[src/rtl/dvp_tx_if.sv]
// rtl/dvp_tx_if.sv - pixel handshake plus DVP output bus bundle for dvp_tx
interface dvp_tx_if #(
    parameter int DW = 24
);
    logic [DW-1:0] in_data;
    logic          in_valid;
    logic          in_ready;
    logic          vsync;
    logic          href;
    logic [7:0]    data;
    logic          frame_done;
    logic          underrun;

    modport master (
        input  in_data, in_valid,
        output in_ready, vsync, href, data, frame_done, underrun
    );

    modport slave (
        output in_data, in_valid,
        input  in_ready, vsync, href, data, frame_done, underrun
    );
endinterface

[src/rtl/dvp_tx.sv]
// rtl/dvp_tx.sv - DVP transmitter, one byte per pclk, never-stalling line timing
// Optional macro DVP_TX_TEST_PATTERN_EN adds pattern_en ({pixel, line} test pixels).
module dvp_tx #(
    parameter int WIDTH       = 16,
    parameter int HEIGHT      = 16,
    parameter     DATA_FORMAT = "RGB888",
    parameter int VSYNC_LEN   = 4,
    parameter int VBP_LEN     = 8,
    parameter int HBLANK_LEN  = 8,
    parameter int VFP_LEN     = 8
) (
    input  logic       pclk,
    input  logic       rst,
    input  logic       en,
`ifdef DVP_TX_TEST_PATTERN_EN
    input  logic       pattern_en,
`endif
    dvp_tx_if.master   bus
);
    localparam int BYTES  = (DATA_FORMAT == "RGB888") ? 3 : 2;
    localparam int DW     = 8 * BYTES;
    localparam int BW     = $clog2(BYTES);
    localparam int PW     = (WIDTH > 1) ? $clog2(WIDTH) : 1;
    localparam int LW     = (HEIGHT > 1) ? $clog2(HEIGHT) : 1;
    localparam int MAX_A  = (VSYNC_LEN > VBP_LEN) ? VSYNC_LEN : VBP_LEN;
    localparam int MAX_B  = (HBLANK_LEN > VFP_LEN) ? HBLANK_LEN : VFP_LEN;
    localparam int MAXLEN = (MAX_A > MAX_B) ? MAX_A : MAX_B;
    localparam int CW     = $clog2(MAXLEN + 1);

    typedef enum logic [2:0] {IDLE, VSYNC, VBP, LINE, HBLANK, VFP} state_t;

    state_t        state_q, state_d;
    logic [CW-1:0] cnt_q, cnt_d;
    logic [BW-1:0] byte_q, byte_d;
    logic [PW-1:0] pix_q, pix_d;
    logic [LW-1:0] line_q, line_d;
    logic [DW-1:0] sh_q, sh_d;
    logic [7:0]    data_q, data_d;
    logic          vsync_q, vsync_d;
    logic          href_q, href_d;
    logic          frame_done_q, frame_done_d;
    logic          underrun_q, underrun_d;
    logic          pix_slot;
    logic          ext_src;
    logic [DW-1:0] pix_word;

`ifdef DVP_TX_TEST_PATTERN_EN
    assign ext_src = !pattern_en;
`else
    assign ext_src = 1'b1;
`endif

    // Cycle before a pixel's first byte: the only point a pixel is taken.
    assign pix_slot = (state_q == VBP && cnt_q == CW'(VBP_LEN - 1)) ||
                      (state_q == HBLANK && cnt_q == CW'(HBLANK_LEN - 1) &&
                       line_q != LW'(HEIGHT - 1)) ||
                      (state_q == LINE && byte_q == BW'(BYTES - 1) &&
                       pix_q != PW'(WIDTH - 1));

    always_comb begin
        state_d = state_q;
        cnt_d   = cnt_q;
        byte_d  = byte_q;
        pix_d   = pix_q;
        line_d  = line_q;
        case (state_q)
            IDLE: begin
                if (en) begin
                    state_d = VSYNC;
                    cnt_d   = '0;
                end
            end
            VSYNC: begin
                if (cnt_q == CW'(VSYNC_LEN - 1)) begin
                    state_d = VBP;
                    cnt_d   = '0;
                end else begin
                    cnt_d = cnt_q + 1'b1;
                end
            end
            VBP: begin
                if (cnt_q == CW'(VBP_LEN - 1)) begin
                    state_d = LINE;
                    cnt_d   = '0;
                    byte_d  = '0;
                    pix_d   = '0;
                    line_d  = '0;
                end else begin
                    cnt_d = cnt_q + 1'b1;
                end
            end
            LINE: begin
                if (byte_q == BW'(BYTES - 1)) begin
                    byte_d = '0;
                    if (pix_q == PW'(WIDTH - 1)) begin
                        pix_d   = '0;
                        state_d = HBLANK;
                        cnt_d   = '0;
                    end else begin
                        pix_d = pix_q + 1'b1;
                    end
                end else begin
                    byte_d = byte_q + 1'b1;
                end
            end
            HBLANK: begin
                if (cnt_q == CW'(HBLANK_LEN - 1)) begin
                    cnt_d = '0;
                    if (line_q == LW'(HEIGHT - 1)) begin
                        state_d = VFP;
                        line_d  = '0;
                    end else begin
                        state_d = LINE;
                        line_d  = line_q + 1'b1;
                    end
                end else begin
                    cnt_d = cnt_q + 1'b1;
                end
            end
            VFP: begin
                if (cnt_q == CW'(VFP_LEN - 1)) begin
                    state_d = IDLE;
                    cnt_d   = '0;
                end else begin
                    cnt_d = cnt_q + 1'b1;
                end
            end
            default: state_d = IDLE;
        endcase

        // A missing pixel still occupies its byte slots, as zeros.
        pix_word = bus.in_valid ? bus.in_data : '0;
`ifdef DVP_TX_TEST_PATTERN_EN
        if (pattern_en) pix_word = DW'({pix_d, line_d});
`endif

        sh_d   = sh_q;
        data_d = 8'h00;
        if (pix_slot) begin
            data_d = pix_word[DW-1 -: 8];
            sh_d   = pix_word << 8;
        end else if (state_d == LINE) begin
            data_d = sh_q[DW-1 -: 8];
            sh_d   = sh_q << 8;
        end

        vsync_d      = (state_d == VSYNC);
        href_d       = (state_d == LINE);
        frame_done_d = (state_d == VFP) && (cnt_d == CW'(VFP_LEN - 1));
        underrun_d   = underrun_q | (pix_slot & ext_src & ~bus.in_valid);
    end

    always_ff @(posedge pclk) begin
        if (rst) begin
            state_q      <= IDLE;
            cnt_q        <= '0;
            byte_q       <= '0;
            pix_q        <= '0;
            line_q       <= '0;
            sh_q         <= '0;
            data_q       <= 8'h00;
            vsync_q      <= 1'b0;
            href_q       <= 1'b0;
            frame_done_q <= 1'b0;
            underrun_q   <= 1'b0;
        end else begin
            state_q      <= state_d;
            cnt_q        <= cnt_d;
            byte_q       <= byte_d;
            pix_q        <= pix_d;
            line_q       <= line_d;
            sh_q         <= sh_d;
            data_q       <= data_d;
            vsync_q      <= vsync_d;
            href_q       <= href_d;
            frame_done_q <= frame_done_d;
            underrun_q   <= underrun_d;
        end
    end

    assign bus.in_ready   = pix_slot & ext_src;
    assign bus.vsync      = vsync_q;
    assign bus.href       = href_q;
    assign bus.data       = data_q;
    assign bus.frame_done = frame_done_q;
    assign bus.underrun   = underrun_q;
endmodule

[src/flat_wrapper.sv]
// flat-port wrapper written by rule: the top's interface ports become plain ports
module dvp_tx_flat 
#(
    parameter int WIDTH       = 16,
    parameter int HEIGHT      = 16,
    parameter     DATA_FORMAT = "      ",
    parameter int VSYNC_LEN   = 4,
    parameter int VBP_LEN     = 8,
    parameter int HBLANK_LEN  = 8,
    parameter int VFP_LEN     = 8
)
  (pclk, rst, en, bus_in_data, bus_in_valid, bus_in_ready, bus_vsync, bus_href, bus_data, bus_frame_done, bus_underrun);
  dvp_tx_if #(.DW(16)) bus_i ();
  input  logic pclk;
  input  logic rst;
  input  logic en;
  input wire logic [$bits(bus_i.in_data)-1:0] bus_in_data;
  input wire logic [$bits(bus_i.in_valid)-1:0] bus_in_valid;
  output wire logic [$bits(bus_i.in_ready)-1:0] bus_in_ready;
  output wire logic [$bits(bus_i.vsync)-1:0] bus_vsync;
  output wire logic [$bits(bus_i.href)-1:0] bus_href;
  output wire logic [$bits(bus_i.data)-1:0] bus_data;
  output wire logic [$bits(bus_i.frame_done)-1:0] bus_frame_done;
  output wire logic [$bits(bus_i.underrun)-1:0] bus_underrun;
  assign bus_i.in_data = bus_in_data;
  assign bus_i.in_valid = bus_in_valid;
  assign bus_in_ready = bus_i.in_ready;
  assign bus_vsync = bus_i.vsync;
  assign bus_href = bus_i.href;
  assign bus_data = bus_i.data;
  assign bus_frame_done = bus_i.frame_done;
  assign bus_underrun = bus_i.underrun;
  dvp_tx #(.WIDTH(WIDTH), .HEIGHT(HEIGHT), .DATA_FORMAT(DATA_FORMAT), .VSYNC_LEN(VSYNC_LEN), .VBP_LEN(VBP_LEN), .HBLANK_LEN(HBLANK_LEN), .VFP_LEN(VFP_LEN)) u_core (.pclk(pclk), .rst(rst), .en(en), .bus(bus_i));
endmodule
[config.mk]
export PLATFORM = ihp-sg13g2
export DESIGN_NAME = dvp_tx_flat
export DESIGN_NICKNAME = d
export VERILOG_FILES = /design/src/rtl/dvp_tx_if.sv /design/src/rtl/dvp_tx.sv /design/src/flat_wrapper.sv
export SDC_FILE = /design/constraint.sdc
export NUM_CORES = 1
export LEC_CHECK = 0
export BUFFER_PORTS_ARGS = -buffer_cell sg13g2_buf_2
export CORE_MARGIN = 20
export CORE_UTILIZATION = 52
export DETAILED_ROUTE_END_ITERATION = 6
export PLACE_DENSITY = 0.78
export SLEW_MARGIN = 20
export SYNTH_ARGS = -nofsm -noshare
export SYNTH_HDL_FRONTEND = slang
export SYNTH_SLANG_ARGS = --single-unit
[constraint.sdc]
create_clock -name pclk -period 1.2 [get_ports pclk]
set_input_delay 0.18 -clock pclk [delete_from_list [all_inputs] [get_ports pclk]]
set_output_delay 0.18 -clock pclk [all_outputs]
set_load 0.01 [all_outputs]
-- Yosys cells after proc, flatten, opt, wreduce, memory -nomap -nowiden
Index checks and enable logic that the tools add are counted.
- magnitude comparators: 0
- equal/unequal tests: 18
- mux-type cells: 30
- $mul: 0
- divide/modulo/power cells: 0
- reduce and logical (&&, ||, !) cells: 16
- $add $sub $neg: 4
- shift-type cells: 0
- bitwise logic cells: 3
- operator list (kind ; number):
    2-to-1 mux 16 bit ; 3
    2-to-1 mux 4 bit ; 10
    2-to-1 mux 3 bit ; 8
    one-hot mux 3 bit (6 select lines) ; 1
    2-to-1 mux 8 bit ; 2
    one-hot mux 4 bit (2 select lines) ; 2
    one-hot mux 4 bit (4 select lines) ; 1
    adder 4 x 1 -> 4 bit, second input constant ; 3
    equality test 3 x 2 -> 1 bit, second input constant ; 3
    equality test 3 bit, second input constant ; 3
    equality test 4 x 3 -> 1 bit, second input constant ; 2
    equality test 4 bit, second input constant ; 2
    != test 4 bit, second input constant ; 2
    equality test 3 x 1 -> 1 bit, second input constant ; 2
    logical AND 1 bit ; 6
    AND reduction 3 bit ; 2
    nonzero test 2 bit ; 3
    equality test 4 x 2 -> 1 bit, second input constant ; 1
    != test 2 bit, second input constant ; 2
    logical NOT 3 bit ; 1
    OR reduction 3 bit ; 1
    logical OR 1 bit ; 2
    2-to-1 mux 1 bit ; 2
    != test 2 x 1 -> 1 bit, second input constant ; 1
    6 further kinds ; 6
- output and inout bits: 13
- latch bits: 0
- bits in writable memories: 0
- bits in read-only memories: 0
- input bits: 20
- memories: 0
- bits in registers: 36

-- Longest topological paths before layout
Gate-level depths: netlist of run 1.
- depth after elaboration: 7
- depth in mapped cells: 9

-- Worst setup path before layout of run 1
Ideal clock, no wire load.
- path type: register -> register
- start: register u_core.cnt_q[0]
- end: register u_core.sh_q[10]
- required time: 1072 ps
- path slack: -5 ps
- path buffers: 4
- cell stages (with the launch flop): 10
- data arrival time: 1076 ps
- setup time: 128 ps
- cells stage by stage: dfrbpq_1 -> buf_8 -> nand3b_1 -> or2_1 -> buf_4 -> o21ai_1 -> buf_4 -> buf_8 -> nand4_1 -> o21ai_1
- longest elaborated chain between the ends: 6
- elaborated cells on any way between the ends: 15
- those cells by class: 3 x eq/ne; 6 x mux; 6 x reduce/logical
- ends and longest elaborated chain (element ; RTL line ; source):
    from (decl) ; dvp_tx.sv:33 ; logic [CW-1:0] cnt_q, cnt_d;
    from (signal assigned) ; dvp_tx.sv:168 ; cnt_q <= cnt_d;
    equality test 4 x 3 -> 1 bit (*) ; dvp_tx.sv:54, dvp_tx.sv:55 ;
    logical AND 1 bit (2 in series) ; dvp_tx.sv:55 ; (state_q == HBLANK && cnt_q == CW'(HBLANK_LEN - 1) &&
    logical OR 1 bit (*) ; dvp_tx.sv:54 ; assign pix_slot = (state_q == VBP && cnt_q == CW'(VBP_LEN - 1)) ||
    logical OR 1 bit (*) ; dvp_tx.sv:56 ; line_q != LW'(HEIGHT - 1)) ||
    net bus_in_ready ; flat_wrapper.sv:19 ; output wire logic [$bits(bus_i.in_ready)-1:0] bus_in_ready;
    2-to-1 mux 16 bit or nonzero test 2 bit (tied branches) ; -- ;
    to (signal assigned) ; dvp_tx.sv:160 ; sh_q <= '0;
    to (signal assigned) ; dvp_tx.sv:172 ; sh_q <= sh_d;
    to (decl) ; dvp_tx.sv:37 ; logic [DW-1:0] sh_q, sh_d;
The timed path passes the listed nets; every way through them passes the cells marked *.
A chain may end at the register's enable or synchronous reset.

-- Worst setup path in the final report of run 1
- start: register u_core.state_q[1]
- end: output bus_in_ready
- longest elaborated chain between the ends: 5
- elaborated cells on any way between the ends: 10
- those cells by class: 3 x eq/ne; 7 x reduce/logical
- ends and longest elaborated chain (element ; RTL line ; source):
    from (decl) ; dvp_tx.sv:32 ; state_t state_q, state_d;
    from (signal assigned) ; dvp_tx.sv:167 ; state_q <= state_d;
    equality test 3 bit ; dvp_tx.sv:55 ;
    logical AND 1 bit (2 in series) ; dvp_tx.sv:55 ;
    logical OR 1 bit ; dvp_tx.sv:54 ;
    logical OR 1 bit (*) ; dvp_tx.sv:56 ;
    to (decl) ; flat_wrapper.sv:19 ;
Mark *: on every way between the ends. The rest lies on a longest branch, timed or not.

==> results of run 1 <==
[placed cells by master, fill, tap and decap left out, drive strengths merged]
master	count
or4	2
xnor2	3
a21oi	31
and2	10
or2	2
xor2	1
and4	4
nor4	5
nand3	12
nor3	5
and3	1
a22oi	3
nor2b	10
nand2b	7
nor2	22
buf	101
or3	2
nand3b	3
dfrbpq	36
a21o	3
tiehi	36
o21ai	25
inv	15
a221oi	2
nand2	23
nand4	13
[through the flow]
stage | setup TNS, ns | cell area [um^2]
final | 0 | 4980
after global routing | -0.333 | 4980
after CTS | 0 | 4740
after detailed placement | 0 | 4540
after global placement | 0 | 4540
after floorplan | 0 | 4080
[power groups by stage]
stage / clock network (mW) / logic, mW / registers (mW)
CTS: 0.583 / 0.123 / 1.64
global route: 0.630 / 0.148 / 1.64
finish: 0.562 / 0.133 / 1.64
floorplan: 0 / 0.0866 / 1.66
global placement: 0 / 0.120 / 1.66
detailed placement: 0 / 0.122 / 1.66
[flip-flops by register name, indices dropped and copies added (netlist names)]
register and cells:
u_core.cnt_q 4, u_core.bus.data 8, u_core.bus.underrun 1, u_core.state_q 3, u_core.line_q 4, u_core.sh_q 8, u_core.bus.frame_done 1, u_core.byte_q 1
u_core.pix_q 4, u_core.bus.vsync 1, u_core.bus.href 1
[worst paths after layout]
| check | from | to | slack [ns] | depth (start not counted) |
|---|---|---|---|---|
| min reg2reg | u_core.bus.underrun$_SDFF_PP0_ | u_core.bus.underrun$_SDFF_PP0_ | 0.29 | 2 |
| min | bus_in_data[2] | u_core.sh_q[10]$_SDFFE_PP0P_ | 0.12 | 3 |
| max reg2reg | u_core.state_q[1]$_SDFF_PP0_ | u_core.sh_q[13]$_SDFFE_PP0P_ | 0.007 | 8 |
| max | u_core.state_q[1]$_SDFF_PP0_ | bus_in_ready | 0.007 | 5 |
[tightest hold or removal path, stage by stage]
cell	delay, ns
buf_2	0.06
nand4_1	0.04
o21ai_1	0.04
[area by class of cell]
type                    instances  area (um^2)  area share, %
clock buffers                   9          131           2.62
clock inverters                 4         21.8          0.437
inverters                      11         61.7           1.24
multi-input cells             189         1810           36.3
flip-flops and latches         36         1780           35.7
tie cells                      36          261           5.24
repair buffers                 92          920           18.5
[synth_stat cells]
cell type  count
nor4_1         5
buf_1          8
buf_2          2
or3_1          2
a22oi_1        3
nor3_1         5
a21oi_2        1
or4_1          2
inv_1         10
a221oi_1       2
xnor2_1        3
buf_8          3
a21oi_1       30
nand3b_1       3
and3_1         1
nand2_1       23
xor2_1         1
nand3_1       12
a21o_1         3
or2_1          2
and2_1        10
nand4_1       13
buf_4          5
o21ai_1       25
nor2b_1       10
nand2b_1       7
nor2_1        22
and4_1         4
inv_2          1
dfrbpq_1      36
tiehi          1
[cell families after synthesis]
family / Yosys count / synth area share (%)
flip-flops: 36 / 46.1
XOR/XNOR: 4 / 1.52
buffers and inverters: 29 / 7.35
AO/OA/AOI/OAI: 64 / 16.0
AND/OR/NAND/NOR: 121 / 28.8
other: 1 / 0.190
[per-layer routing]
layer | global-route usage [%] | vias to the layer above | wire [um]
Metal1 | - | 1124 | -
Metal2 | 17.5 | 948 | 4210
Metal3 | 10.0 | 65 | 3310
Metal4 | 0 | 4 | 345
Metal5 | 0 | - | 46
[timing repair]
item | in CTS | in global routing
pin swaps | 1 | 26
resized for setup | 6 | 15
setup buffers | 3 | 15
setup endpoints to repair | 6 | 20
==> impl_metrics.tcl, run 1 <==
set metrics [dict create \
    outcome "completed" \
    power_density_mw_per_mm2 469 \
    htreeDepth 3 \
    grtUsageTotal_pct 6.64 \
    nets 395 \
    die_w_um 126 \
    cts-hold-fix-buffers 0 \
    slew_headroom_pct 92.1 \
    fin_cells 377 \
    cts_root_buffer "buf_4" \
    yosysUniqueCellTypes 31 \
    irDropWorstVdd_mv 4.89 \
    hold_ws_ns 0.121 \
    hp-class "in -> reg" \
    cp-end-kind "output port" \
    critPathBufInv 2 \
    min_period_over_period_pct 99.4 \
    synth_seq_cells 36 \
    crit_family "simple AND/OR/NAND/NOR gates" \
    coreArea_mm2 0.00678 \
    period_needed_ns 1.19 \
    initial_core_util_pct 56.4 \
    yosys_warnings 1 \
    p_leak_nw 142 \
    grt_pass1_vias 2076 \
    combPwrFrac_pct 5.7 \
    cp-start-kind "flop" \
    clock_latency_ns 0.23 \
    power.internal_mw 1.97 \
    total_power_mw 2.34 \
    vias 2141 \
    fin_util_pct 73.5 \
    synth_top_area_cell "dfrbpq_1" \
    fillers 310 \
    cpMaxStageDelayCell "dfrbpq_2" \
    hpwlAfterDp_um 5840 \
    fin_skew_ns 0.00569 \
    dp_slack_ns 0.00248 \
    firstDrtPassIters 4 \
    wire_per_inst_um 21.0 \
    finalSetupViolCount 0 \
    cap_violations 0 \
    rsz0062_at_grt "true" \
    path_cells "nor2b_2 -> nand3_1 -> o21ai_1 -> buf_4 -> buf_8" \
    drtAntennaViolNets 0 \
    crit_fanout 6 \
    cp.arrival_ns 1.01 \
    drtIter0Drc 134 \
    rows 21 \
    overflow 0 \
    synth_area_mm2 0.00383 \
    diodes 0 \
    portBuffers 32 \
    cts_tree "done" \
    tightestPinTransition_ns 0.199 \
    wl_um 7910 \
    area_growth_pct 30.3 \
    grt_max_degree 9 \
    fmax_mhz 838 \
    drv_fanout 0 \
    tap_cells 0 \
    cp_slowest_stage_delay_ns 0.22 \
    die_h_um 126 \
    viasPerCell 5.68 \
    dp_cells 346 \
    antenna_found_initial 0 \
    swShare_pct 15.5 \
    clk_pin_slew_ns 0.04 \
    p_seq_share_pct 70.3 \
    synth.area.top_cells "dfrbpq_1 46%, a21oi_1 7.1%, o21ai_1 5.9%" \
    cp_data_required_time_ns 1.02 \
    clockBufferDepth 2 \
    pin_count 33 \
    yosysTopAreaCellShare_pct 46.1 \
    cts_buffers 9 \
    syn_avg_cell_area_um2 15.0 \
    slew_viol_final 0 \
    setup_ws_ns 0.00697 \
    syn_inst 255 \
    crit_type "reg -> out" \
    place.gp.congestion 0.483 \
    hold_violations 0 \
    dieArea_mm2 0.0158 \
    cts_sinks 36 \
    drive_above_1_share_pct 19.4 \
    clkPwrFrac_pct 24.0 \
    p_switching_mw 0.363 \
    seq_area_frac_synth_pct 46.1 \
    grt_pass1_wl_um 11900 \
    drc_errors 0 \
]
Note: power is estimated with default switching activity, not from simulation.
==> run 2: changes to the inputs <==
Settings changed: PLACE_DENSITY 0.78 to default, PLACE_DENSITY_LB_ADDON from default to 0.1, SKIP_CTS_REPAIR_TIMING from default to 1.
==> run 2 against run 1 <==
- setup slack worse by 0.0041 ns
- die area stayed put
- register-to-register slack better by 0.02 ns
- clock power hardly changed
- wire length is 2.7% lower
- sequential share of layout area is 0.85 points higher
- worst hold slack better by 0.0080 ns
- non-clock buffer count is 8 lower
- via count is 3.2% lower
- critical path type unchanged
- largest cell class unchanged
- highest routed layer is now Metal4
==> impl_metrics.tcl, run 2 (synthesis results as in run 1) <==
set metrics [dict create \
    cp-start-kind "flop" \
    drtIter0Drc 96 \
    tightestPinTransition_ns 0.236 \
    tap_cells 0 \
    clockBufferDepth 2 \
    cts_buffers 9 \
    min_period_over_period_pct 99.8 \
    slew_viol_final 0 \
    layout_commonest_cell "buf_2" \
    cts_sinks 36 \
    die_h_um 126 \
    htreeDepth 3 \
    fin_cells 369 \
    rows 21 \
    drv_fanout 0 \
    cap_violations 0 \
    final_cell_mix "41 x buf_2, 36 x tiehi, 34 x buf_1" \
    vias 2073 \
    crit_type "reg -> out" \
    drtAntennaViolNets 0 \
    nets 387 \
    cp-end-kind "output port" \
    cts_root_buffer "buf_4" \
    grt_max_degree 9 \
    area_growth_pct 27.2 \
    rsz0062_at_grt "true" \
    crit_family "simple AND/OR/NAND/NOR gates" \
    irDropWorstVdd_mv 6.47 \
    total_power_mw 2.34 \
    p_leak_nw 145 \
    power_density_mw_per_mm2 481 \
    diodes 0 \
    slew_headroom_pct 90.6 \
    portBuffers 32 \
    antenna_found_initial 0 \
    setup_ws_ns 0.00288 \
    overflow 0 \
    cp.arrival_ns 1.02 \
    reg2reg_depth 7 \
    grt_pass1_wl_um 12000 \
    grtUsageTotal_pct 6.61 \
    fmax_mhz 835 \
    fin_skew_ns 0.00483 \
    firstDrtPassIters 4 \
    hp-class "in -> reg" \
    initial_core_util_pct 56.4 \
    dp_cells 344 \
    cp_slowest_stage_delay_ns 0.23 \
    grt_pass1_vias 2063 \
    coreArea_mm2 0.00678 \
    finalSetupViolCount 0 \
    wire_per_inst_um 20.8 \
    critPathLaunch "u_core.state_q[0]$_SDFF_PP0_" \
    die_w_um 126 \
    wl_um 7690 \
    critPathBufInv 2 \
    clock_latency_ns 0.22 \
    dieArea_mm2 0.0158 \
    timing.rr.start "u_core.state_q[0]$_SDFF_PP0_" \
    hold_depth 3 \
    hold_start "bus_in_data[7]" \
    outcome "completed" \
    viasPerCell 5.62 \
    place.gp.congestion 0.511 \
    reg2reg_to "u_core.bus.data[1]$_SDFF_PP0_" \
    hold_violations 0 \
    period_needed_ns 1.20 \
    cpMaxStageDelayCell "dfrbpq_2" \
    pin_count 33 \
    crit_fanout 7 \
    cts_tree "done" \
    hpwlAfterDp_um 5860 \
    dp_slack_ns -0.0435 \
    cp_data_required_time_ns 1.02 \
    drc_errors 0 \
    drive_above_1_share_pct 20.9 \
    clk_pin_slew_ns 0.04 \
    rrSetupSlack_ns 0.03 \
    hold_path_end "u_core.sh_q[15]$_SDFFE_PP0P_" \
    path_cells "nand2b_1 -> or2_1 -> o21ai_1 -> buf_2 -> buf_8" \
]
[run 2: cell count changes in the layout (fill, tap and decap cells not counted), sizes merged]
| cell | previous run | this run |
|---|---|---|
| buf | 101 | 93 |
[run 2: worst min-delay path: stages]
cell and delay, ns:
buf_2 0.06, nand4_1 0.04, o21ai_1 0.04
[run 2: power breakdown]
part	internal [mW]	switching [mW]	total, mW
Clock	0.284	0.275	0.559
Combinational	0.0554	0.0827	0.138
Sequential	1.64	0.00632	1.64
[run 2: worst max-delay path by stage]
stage	endpoint	slack [ns]	cells past startpoint
after floorplan	u_core.sh_q[10]$_SDFFE_PP0P_	0.0006	9
after global placement	u_core.sh_q[8]$_SDFFE_PP0P_	-0.03	7
after detailed placement	u_core.sh_q[14]$_SDFFE_PP0P_	-0.04	7
after CTS	bus_in_ready	-0.18	5
after global routing	bus_in_ready	-0.09	6
final	bus_in_ready	0.003	5
[run 2: stage by stage]
stage | area, um^2 | hold slack, ns | TNS, ns | utilization (%)
2_1_floorplan | 4080 | 0.265 | 0 | -
3_3_place_gp | 4470 | 0.276 | -0.165 | 65.9
3_5_place_dp | 4470 | 0.278 | -0.281 | 65.9
4_1_cts | 4620 | 0.117 | -0.553 | 68.1
5_1_grt | 4870 | 0.124 | -0.382 | 71.8
6_report | 4870 | 0.129 | 0 | 71.8
[run 2: per-layer routing]
metal	vias to the layer above	wire, um	global-route usage, %
Metal5	-	0	0
Metal3	60	3310	10.6
Metal2	901	4050	16.5
Metal1	1112	-	-
Metal4	0	331	0.149
[run 2: final cells by class]
class	count	area, um^2
clock buffers	9	131
clock inverters	4	21.8
fillers	327	1910
inverters	11	61.7
multi-input cells	189	1820
flip-flops and latches	36	1780
tie cells	36	261
repair buffers	84	795
==> run 3: changes to the inputs <==
Settings changed: ABC_AREA from default to 1, CORE_ASPECT_RATIO from default to 0.75, CORE_UTILIZATION 52 to 51, REMOVE_ABC_BUFFERS from default to 1.
==> run 3 against run 2 <==
- the run now ends with setup timing unresolved
- clock skew increased by 0.0043 ns
- cell count decreased by 8.1%
- power decreased by 1.1%
- sequential cell count unchanged
- clock-buffer cell count unchanged
- sequential share of layout area increased by 3.1 points
- non-clock buffer count decreased by 11
- first-iteration DRC count increased by 29%
- wire length decreased by 16%
- fmax decreased by 7.3%
- critical path type unchanged
- register-to-register slack got worse by 0.08 ns
- via count decreased by 17%
==> impl_metrics.tcl, run 3 <==
set metrics [dict create \
    outcome "finished with violations" \
    failed_checks "setup timing" \
    reg2reg_depth 12 \
    drtAntennaViolNets 0 \
    cpMaxStageDelayCell "dfrbpq_2" \
    grtUsageTotal_pct 6.10 \
    tightestPinTransition_ns 0.191 \
    drtIter0Drc 124 \
    wire_per_inst_um 19.1 \
    seq_area_frac_synth_pct 51.8 \
    cp-start-kind "flop" \
    tap_cells 0 \
    cp-end-kind "output port" \
    hold_violations 0 \
    cts_sinks 36 \
    slew_headroom_pct 92.4 \
    setup_ws_ns -0.0921 \
    clk_pin_slew_ns 0.05 \
    fin_cells 339 \
    synth_seq_cells 36 \
    cts_tree "done" \
    hpwlAfterDp_um 4740 \
    cap_violations 0 \
    synth_top_area_cell "dfrbpq_1" \
    dieArea_mm2 0.0149 \
    path_common_cell "nand2_2" \
    clock_latency_ns 0.23 \
    synth_flop_cell "dfrbpq_1" \
    cp_data_required_time_ns 1.02 \
    antenna_found_initial 0 \
    cts_buffers 9 \
    htreeDepth 3 \
    cp.arrival_ns 1.11 \
    drc_errors 0 \
    synth_area_mm2 0.00341 \
    grt_max_degree 9 \
    wl_um 6480 \
    timing.rr.start "u_core.cnt_q[0]$_SDFF_PP0_" \
    viasPerCell 5.06 \
    critPathLaunch "u_core.cnt_q[0]$_SDFF_PP0_" \
    drv_fanout 0 \
    rsz0062_at_grt "true" \
    dp_cells 296 \
    crit_fanout 4 \
    crit_type "reg -> out" \
    final_cell_mix "36 x buf_1, 36 x tiehi, 35 x nand2_1" \
    coreArea_mm2 0.00640 \
    critPathBufInv 3 \
    period_needed_ns 1.29 \
    cts_root_buffer "buf_4" \
    yosys_warnings 1 \
    p_leak_nw 140 \
    hp-class "in -> reg" \
    clockBufferDepth 2 \
    overflow 0 \
    die_w_um 134 \
    finalSetupViolCount 8 \
    nets 357 \
    fmax_mhz 774 \
    vias 1716 \
    yosys-top-cells-count "43 x nand2_1, 36 x dfrbpq_1, 30 x a21oi_1" \
    min_period_over_period_pct 108 \
    portBuffers 32 \
    hold_ws_ns 0.108 \
    yosysUniqueCellTypes 23 \
    drive_above_1_share_pct 28.6 \
    grt_pass1_wl_um 10100 \
    die_h_um 111 \
    path_cells "nand2_2 -> buf_1 -> nor3_2 -> nand2_2 -> nand2_2 -> nand2_2 -> nand2_2 -> buf_8 -> buf_8" \
    hold_start "rst" \
    cp_slowest_stage_delay_ns 0.19 \
    grt_pass1_vias 1681 \
    fillers 334 \
    fin_skew_ns 0.00913 \
    syn_inst 224 \
    irDropWorstVdd_mv 4.60 \
    yosysTopAreaCellShare_pct 51.8 \
    place.gp.congestion 0.480 \
    crit_family "simple AND/OR/NAND/NOR gates" \
    synth.area.top_cells "dfrbpq_1 52%, nand2_1 9.2%, a21oi_1 8.0%" \
    slew_viol_final 0 \
    cp_num_cells 9 \
    syn_avg_cell_area_um2 15.2 \
    dp_slack_ns -0.0132 \
    rows 18 \
    power_density_mw_per_mm2 517 \
    pin_count 33 \
    synth_most_common_cell "nand2_1" \
    diodes 0 \
    initial_core_util_pct 53.2 \
    firstDrtPassIters 4 \
    area_growth_pct 31.6 \
    fin_util_pct 70.0 \
    hold_depth 2 \
]
-- run 3: cell count changes in the layout (fill, tap and decap cells not counted), moves of 5 or more --
cell,before,now
and2_1,10,0
buf_2,41,32
inv_1,14,19
nand2_1,23,35
nand2_2,0,19
nand2b_1,7,2
nand3_1,12,26
nand4_1,13,0
nor2_2,1,7
nor2b_1,8,3
o21ai_1,25,5
-- run 3: final cells by class --
type,count,area [um^2],share of cell area (%)
Tie cell,36,261,5.83
Clock inverter,4,21.8,0.486
Timing Repair Buffer,73,660,14.7
Sequential cell,36,1780,39.6
Inverter,19,118,2.63
Multi-Input combinational cell,162,1510,33.8
Clock buffer,9,131,2.91
-- run 3: per-layer routing --
layer | part of all wire [%] | GRT usage (%) | vias up | routed length [um]
Metal2 | 55 | 15.1 | 736 | 3590
Metal5 | 0 | 0 | - | 0
Metal4 | 1.9 | 0 | 0 | 123
Metal1 | - | - | 952 | -
Metal3 | 43 | 9.88 | 28 | 2770
-- run 3: power breakdown --
group	internal [mW]	switching [mW]	total (mW)
Sequential	1.64	0.00591	1.64
Combinational	0.0405	0.0666	0.107
Clock	0.284	0.282	0.567
-- run 3: metrics by stage --
step	power [mW]	cell area [um^2]	setup TNS (ns)
final	2.32	4480	-0.299
after global routing	2.39	4480	-1.48
after CTS	2.32	4150	-0.365
after detailed placement	1.76	4000	-0.0447
after global placement	1.75	4000	-0.0432
after floorplan	1.70	3580	0
-- run 3: kinds of logic (layout without fill, tap and decap cells) --
family                    Yosys count  after routing  share of synthesized area (%)
buffers and inverters              25            105                           5.54
xor gates and xnor gates            1              1                          0.426
and+or+nand+nor                   123            123                           31.4
AOI/OAI and AO/OA                  38             38                           10.6
other                               1             36                          0.213
DFF                                36             36                           51.8
-- run 3: worst paths after layout --
path | end | slack, ns
setup / recovery | bus_in_ready | -0.09
setup reg to reg | u_core.bus.data[7]$_SDFF_PP0_ | -0.05
hold reg to reg | u_core.bus.underrun$_SDFF_PP0_ | 0.30
hold / removal | u_core.bus.data[5]$_SDFF_PP0_ | 0.11
